**src/rtl/reg_access_pkg.sv**
```systemverilog
// Shared types and address helpers for the register-file access master.
// The narrow-port address packs {mode, lane, idx}.
package reg_access_pkg;

    typedef enum logic [2:0] {
        ST_IDLE     = 3'd0,
        ST_WRITE    = 3'd1,
        ST_RD_ISSUE = 3'd2,
        ST_RD_WAIT  = 3'd3,
        ST_RESP     = 3'd4
    } state_t;

    localparam int NUM_REGS_DEFAULT = 28;

    localparam int ADDR_IDX_LSB  = 0;
    localparam int ADDR_IDX_MSB  = 4;
    localparam int ADDR_LANE_LSB = 5;
    localparam int ADDR_LANE_MSB = 6;
    localparam int ADDR_MODE_BIT = 7;

    function automatic logic [7:0] make_addr(
        input logic       mode,
        input logic [1:0] lane,
        input logic [4:0] idx
    );
        logic [7:0] addr;
        addr = 8'h00;
        addr[ADDR_IDX_MSB:ADDR_IDX_LSB]   = idx;
        addr[ADDR_LANE_MSB:ADDR_LANE_LSB] = lane;
        addr[ADDR_MODE_BIT]               = mode;
        return addr;
    endfunction

endpackage

```
**src/rtl/reg_access_master.sv**
```systemverilog
// Word-level request front end for the register file's narrow port: reads are
// split into 8- or 16-bit slice beats and reassembled, writes are one bus cycle.
module reg_access_master
    import reg_access_pkg::*;
#(
    parameter int NUM_REGS = NUM_REGS_DEFAULT,
    parameter int RD_LAT   = 1
) (
    input  logic        clk,
    input  logic        rst_n,
    input  logic        req_valid,
    output logic        req_ready,
    input  logic        req_write,
    input  logic        req_wide,
    input  logic [4:0]  req_idx,
    input  logic [31:0] req_wdata,
    output logic        rsp_valid,
    input  logic        rsp_ready,
    output logic [31:0] rsp_rdata,
    output logic        rsp_err,
    output logic        bus_en,
    output logic        bus_rw,
    output logic [7:0]  bus_addr,
    output logic [31:0] bus_wdata,
    input  logic [15:0] bus_rdata
);

    localparam logic [5:0] NUM_REGS_W = 6'(NUM_REGS);
    localparam logic [1:0] RD_LAT_W   = 2'(RD_LAT);

    state_t      state_r;
    logic [4:0]  idx_r;
    logic        wide_r;
    logic [1:0]  beat_r;
    logic [1:0]  wait_r;
    logic [31:0] asm_r;
    logic        req_ready_r;
    logic        rsp_valid_r;
    logic [31:0] rsp_rdata_r;
    logic        rsp_err_r;
    logic        bus_en_r;
    logic        bus_rw_r;
    logic [7:0]  bus_addr_r;
    logic [31:0] bus_wdata_r;

    logic        idx_err_s;
    logic        last_beat_s;
    logic [1:0]  next_beat_s;
    logic [31:0] asm_next_s;

    // Slice address for a read beat; 16-bit mode only uses the low lane bit.
    function automatic logic [7:0] read_addr(
        input logic       wide,
        input logic [1:0] beat,
        input logic [4:0] idx
    );
        logic [7:0] addr;
        if (wide) begin
            addr = make_addr(1'b1, {1'b0, beat[0]}, idx);
        end else begin
            addr = make_addr(1'b0, beat, idx);
        end
        return addr;
    endfunction

    // Request decode and beat bookkeeping.
    always_comb begin
        idx_err_s   = ({1'b0, req_idx} >= NUM_REGS_W);
        next_beat_s = beat_r + 2'd1;
        if (wide_r) begin
            last_beat_s = (beat_r == 2'd1);
        end else begin
            last_beat_s = (beat_r == 2'd3);
        end
    end

    // Merge the returning slice into the assembly word at the current beat.
    always_comb begin
        asm_next_s = asm_r;
        if (wide_r) begin
            if (beat_r[0]) begin
                asm_next_s[31:16] = bus_rdata;
            end else begin
                asm_next_s[15:0] = bus_rdata;
            end
        end else begin
            case (beat_r)
                2'd0:    asm_next_s[7:0]   = bus_rdata[7:0];
                2'd1:    asm_next_s[15:8]  = bus_rdata[7:0];
                2'd2:    asm_next_s[23:16] = bus_rdata[7:0];
                default: asm_next_s[31:24] = bus_rdata[7:0];
            endcase
        end
    end

    // Transaction FSM; every output is registered and bus fields idle at zero.
    always_ff @(posedge clk or negedge rst_n) begin
        if (!rst_n) begin
            state_r     <= ST_IDLE;
            idx_r       <= 5'd0;
            wide_r      <= 1'b0;
            beat_r      <= 2'd0;
            wait_r      <= 2'd0;
            asm_r       <= 32'd0;
            req_ready_r <= 1'b1;
            rsp_valid_r <= 1'b0;
            rsp_rdata_r <= 32'd0;
            rsp_err_r   <= 1'b0;
            bus_en_r    <= 1'b0;
            bus_rw_r    <= 1'b0;
            bus_addr_r  <= 8'd0;
            bus_wdata_r <= 32'd0;
        end else begin
            case (state_r)
                ST_IDLE: begin
                    if (req_valid) begin
                        idx_r       <= req_idx;
                        wide_r      <= req_wide;
                        beat_r      <= 2'd0;
                        asm_r       <= 32'd0;
                        req_ready_r <= 1'b0;
                        if (idx_err_s) begin
                            state_r     <= ST_RESP;
                            rsp_valid_r <= 1'b1;
                            rsp_err_r   <= 1'b1;
                            rsp_rdata_r <= 32'd0;
                        end else if (req_write) begin
                            state_r     <= ST_WRITE;
                            bus_en_r    <= 1'b1;
                            bus_rw_r    <= 1'b0;
                            bus_addr_r  <= make_addr(1'b0, 2'b00, req_idx);
                            bus_wdata_r <= req_wdata;
                        end else begin
                            state_r     <= ST_RD_ISSUE;
                            bus_en_r    <= 1'b1;
                            bus_rw_r    <= 1'b1;
                            bus_addr_r  <= read_addr(req_wide, 2'd0, req_idx);
                            bus_wdata_r <= 32'd0;
                        end
                    end
                end
                ST_WRITE: begin
                    state_r     <= ST_RESP;
                    bus_en_r    <= 1'b0;
                    bus_rw_r    <= 1'b0;
                    bus_addr_r  <= 8'd0;
                    bus_wdata_r <= 32'd0;
                    rsp_valid_r <= 1'b1;
                    rsp_err_r   <= 1'b0;
                    rsp_rdata_r <= 32'd0;
                end
                ST_RD_ISSUE: begin
                    state_r     <= ST_RD_WAIT;
                    wait_r      <= RD_LAT_W;
                    bus_en_r    <= 1'b0;
                    bus_rw_r    <= 1'b0;
                    bus_addr_r  <= 8'd0;
                    bus_wdata_r <= 32'd0;
                end
                ST_RD_WAIT: begin
                    if (wait_r == 2'd1) begin
                        asm_r <= asm_next_s;
                        if (last_beat_s) begin
                            state_r     <= ST_RESP;
                            rsp_valid_r <= 1'b1;
                            rsp_err_r   <= 1'b0;
                            rsp_rdata_r <= asm_next_s;
                        end else begin
                            state_r    <= ST_RD_ISSUE;
                            beat_r     <= next_beat_s;
                            bus_en_r   <= 1'b1;
                            bus_rw_r   <= 1'b1;
                            bus_addr_r <= read_addr(wide_r, next_beat_s, idx_r);
                        end
                    end else begin
                        wait_r <= wait_r - 2'd1;
                    end
                end
                ST_RESP: begin
                    // Response fields stay frozen under backpressure.
                    if (rsp_ready) begin
                        state_r     <= ST_IDLE;
                        req_ready_r <= 1'b1;
                        rsp_valid_r <= 1'b0;
                        rsp_rdata_r <= 32'd0;
                        rsp_err_r   <= 1'b0;
                    end
                end
                default: begin
                    state_r     <= ST_IDLE;
                    req_ready_r <= 1'b1;
                    rsp_valid_r <= 1'b0;
                    rsp_rdata_r <= 32'd0;
                    rsp_err_r   <= 1'b0;
                    bus_en_r    <= 1'b0;
                    bus_rw_r    <= 1'b0;
                    bus_addr_r  <= 8'd0;
                    bus_wdata_r <= 32'd0;
                end
            endcase
        end
    end

    assign req_ready = req_ready_r;
    assign rsp_valid = rsp_valid_r;
    assign rsp_rdata = rsp_rdata_r;
    assign rsp_err   = rsp_err_r;
    assign bus_en    = bus_en_r;
    assign bus_rw    = bus_rw_r;
    assign bus_addr  = bus_addr_r;
    assign bus_wdata = bus_wdata_r;

endmodule

```
**config.mk**
```make
export PLATFORM = asap7
export DESIGN_NAME = reg_access_master
export DESIGN_NICKNAME = d
export VERILOG_FILES = /design/src/rtl/reg_access_pkg.sv /design/src/rtl/reg_access_master.sv
export SDC_FILE = /design/constraint.sdc
export NUM_CORES = 1
export LEC_CHECK = 0
export ABC_AREA = 0
export BUFFER_PORTS_ARGS = -buffer_cell BUFx2_ASAP7_75t_R
export CORE_ASPECT_RATIO = 1.2
export CORE_MARGIN = 1
export CORE_UTILIZATION = 30
export CORNER = TC
export DETAILED_ROUTE_END_ITERATION = 8
export GPL_TIMING_DRIVEN = 0
export PLACE_DENSITY = 0.61
export SLEW_MARGIN = 5
export SYNTH_ARGS = -nofsm -noshare
export SYNTH_HDL_FRONTEND = slang
export SYNTH_SLANG_ARGS = --single-unit
```
**constraint.sdc**
```tcl
# times in ps, capacitances in fF
create_clock -name clk -period 460 [get_ports clk]
set_input_delay 23 -clock clk [delete_from_list [all_inputs] [get_ports clk]]
set_output_delay 23 -clock clk [all_outputs]
set_load 5 [all_outputs]
```
==> metrics.yaml <==
worst_setup_path:
  crit_fanout: 10
  cp-start-kind: "register"
  critical_path_required_ps: 526
  r2r_slack_ps: 136
  cp.arrival_ps: 390
  worstSetupPathType: "register to register"
  endpoint_kind: "register"
timing:
  setup_tns_ps: 0
  timing.final.crit_share_pct: 70.5
  slew_violations: 0
  hold_violations: 0
  maxSlewHeadroom_pct: 69.8
  max_freq_mhz: 3080
  clock_skew_ps: 4.88
  layout_setup_ws_ps: 136
  setup_viol: 0
  period_needed_ps: 324
  rsz0062_at_grt: "no"
  tightest_slew_ps: 96.8
clock_network:
  ctsHtreeMaxLevel: 4
  cts.sinks: 122
  cts_setup_buffers: 0
  clock_latency_ps: 85
  path_clk_slew_ps: 15
  cts_hold_buf: 101
  cts.path.max_buffers: 2
  cts_tree: "done"
  numCtsBuffers: 17
  cts_resized: 0
  cts-root-buf: "BUFx4"
synth:
  synth_top_area_share_pct: 48.1
  yosysWarnings: 1
  yosysSeqAreaShare_pct: 48.1
  synth_area_leaders: "DFFASRHQNx1 48%, AO21x1 7.7%, OA211x2 5.0%, INVx1 4.7%, AND3x1 4.2%"
  synth_cell_type_count: 35
  async_flop_share_pct: 100
  synth_flop_cell: "DFFASRHQNx1"
  synthCells: 678
  avgSynthCellArea_um2: 0.142
  yosysMostFrequentCell: "DFFASRHQNx1"
  synth.top_cells.by_count: "122 x DFFASRHQNx1, 104 x INVx1, 85 x AO21x1"
  yosysTopAreaCell: "DFFASRHQNx1"
  syn_area_um2: 96.1
  synth_seq_cells: 122
global_routing:
  grt_usage_pct: 7.56
  use_m3_pct: 16.2
  grt_max_degree: 55
  grt-ovfl-total: 0
  grt_use_m4_pct: 1.86
  grt_pass1_wl_um: 3770
  busiest_layer: "M3"
  grt_pass1_vias: 7382
  grtUsagem2_pct: 15.6
layout:
  area_growth_pct: 34.9
  multi_input_area_um2: 40.7
  final_cells: 1222
  fillers: 1596
  final_layout_size_suffix_gt1_share_pct: 39.7
  nNetsFinal: 1126
  antennaDiodeCount: 0
  seq_area_um2: 46.2
floorplanning:
  die_h_um: 21.6
  dieArea_um2: 396
  ioPinCount: 136
  die_w_um: 18.3
  core-area_um2: 317
  initial_core_util_pct: 30.3
  fp-row-count: 72
drt:
  drt_iter0_markers: 112
  drc: 0
  vias: 7961
  ant_nets: 0
  viasPerCell: 6.51
  wl_per_cell_um: 2.04
  wl_um: 2490
  drt_pre_antenna_iters: 4
place:
  dp_hpwl_um: 1780
  place_inst: 1080
  place_ws_ps: 139
  portBuffers: 135
  place_congestion: 0.571
power:
  vdd_drop_max_mv: 3.80
  p_leak_nw: 96.3
  p_per_area_mw_per_mm2: 14700
hold_path:
  hold_class: "primary input to register"
run_status:
  status: "completed"
flow_run:
  cap_viol_max_count: 0
==> power by group <==
group,switching (mW),total [mW],internal (mW)
Combinational,0.621,1.07,0.447
Clock,0.129,0.345,0.216
Sequential,0.0730,0.498,0.425
==> worst max-delay path: stages (launching register included) <==
cell and delay, ps:
DFFASRHQNx1 84, XOR2x1 43, AND5x1 37, OA21x2 32
NAND2x1 34, BUFx3 43, AO21x2 29
==> worst paths after layout <==
path	from	endpoint	depth (start not counted)
worst max-delay path	wide_r$_DFFE_PN0P_	rsp_rdata[6]$_DFFE_PN0P_	6
worst min-delay path	req_wdata[8]	bus_wdata[8]$_DFFE_PN0P_	5
worst max register to register	wide_r$_DFFE_PN0P_	rsp_rdata[6]$_DFFE_PN0P_	6
worst min register to register	asm_r[20]$_DFFE_PN0P_	asm_r[20]$_DFFE_PN0P_	1
max in group asynchronous	rst_n	req_ready$_DFFE_PN1P_	5
min in group asynchronous	rst_n	rsp_rdata[13]$_DFFE_PN0P_	5
==> routing by layer <==
metal / wire (µm) / up-vias
M1: - / 2961
M2: 881 / 4334
M3: 1270 / 523
M4: 187 / 141
M5: 149 / 2
M6: 0 / 0
M7: 0 / -
==> kinds of logic after synthesis <==
logic type | Yosys count | synth area share, %
buf+inv | 154 | 9.48
other cells | 1 | 0.0455
flops | 122 | 48.1
xor+xnor | 2 | 0.349
simple gates | 169 | 16.2
compound gates | 230 | 25.8
==> layout by cell type (no fill, tap or decap), types with 10 or more instances in the layout <==
| cell | synthesis | routed |
|---|---|---|
| BUFx10 | 0 | 19 |
| AO21x2 | 10 | 10 |
| AO32x1 | 14 | 14 |
| INVx1 | 104 | 104 |
| TIEHIx1 | 1 | 122 |
| OAI21x1 | 18 | 18 |
| BUFx2 | 33 | 281 |
| AND3x1 | 46 | 46 |
| NAND2x1 | 34 | 34 |
| AO21x1 | 85 | 85 |
| DFFASRHQNx1 | 122 | 122 |
| NOR2x1 | 30 | 30 |
| AND2x2 | 17 | 17 |
| OAI22x1 | 15 | 15 |
| AOI21x1 | 13 | 13 |
| OA211x2 | 41 | 41 |
| OR3x1 | 20 | 20 |
| OA21x2 | 18 | 18 |
==> through the flow <==
stage	hold slack, ps	util [%]	power (mW)	area [µm²]
floorplan	-3.67	-	1.34	101
global placement	50.6	36.4	1.53	115
detailed placement	37.0	36.7	1.54	116
CTS	0.0779	40.7	1.91	129
global route	0.284	40.9	1.98	130
finish	4.08	40.9	1.91	130
==> flip-flops by register name (all words and copies together) (netlist names) <==
signal	count
asm_r	32
bus_wdata	32
rsp_rdata	32
bus_addr	8
idx_r	5
state_r	3
beat_r	2
wait_r	2
bus_en	1
bus_rw	1
req_ready	1
rsp_err	1
rsp_valid	1
wide_r	1
==> layout make-up <==
type,count,area share (%)
multi-input combinational,401,31.4
tie,122,4.11
clock buffer,26,3.72
timing repair buffer,249,14.6
sequential,122,35.7
tap,144,3.24
buffer,50,3.52
inverter,104,3.51
clock inverter,4,0.259
(Power assumes the default switching activity.)
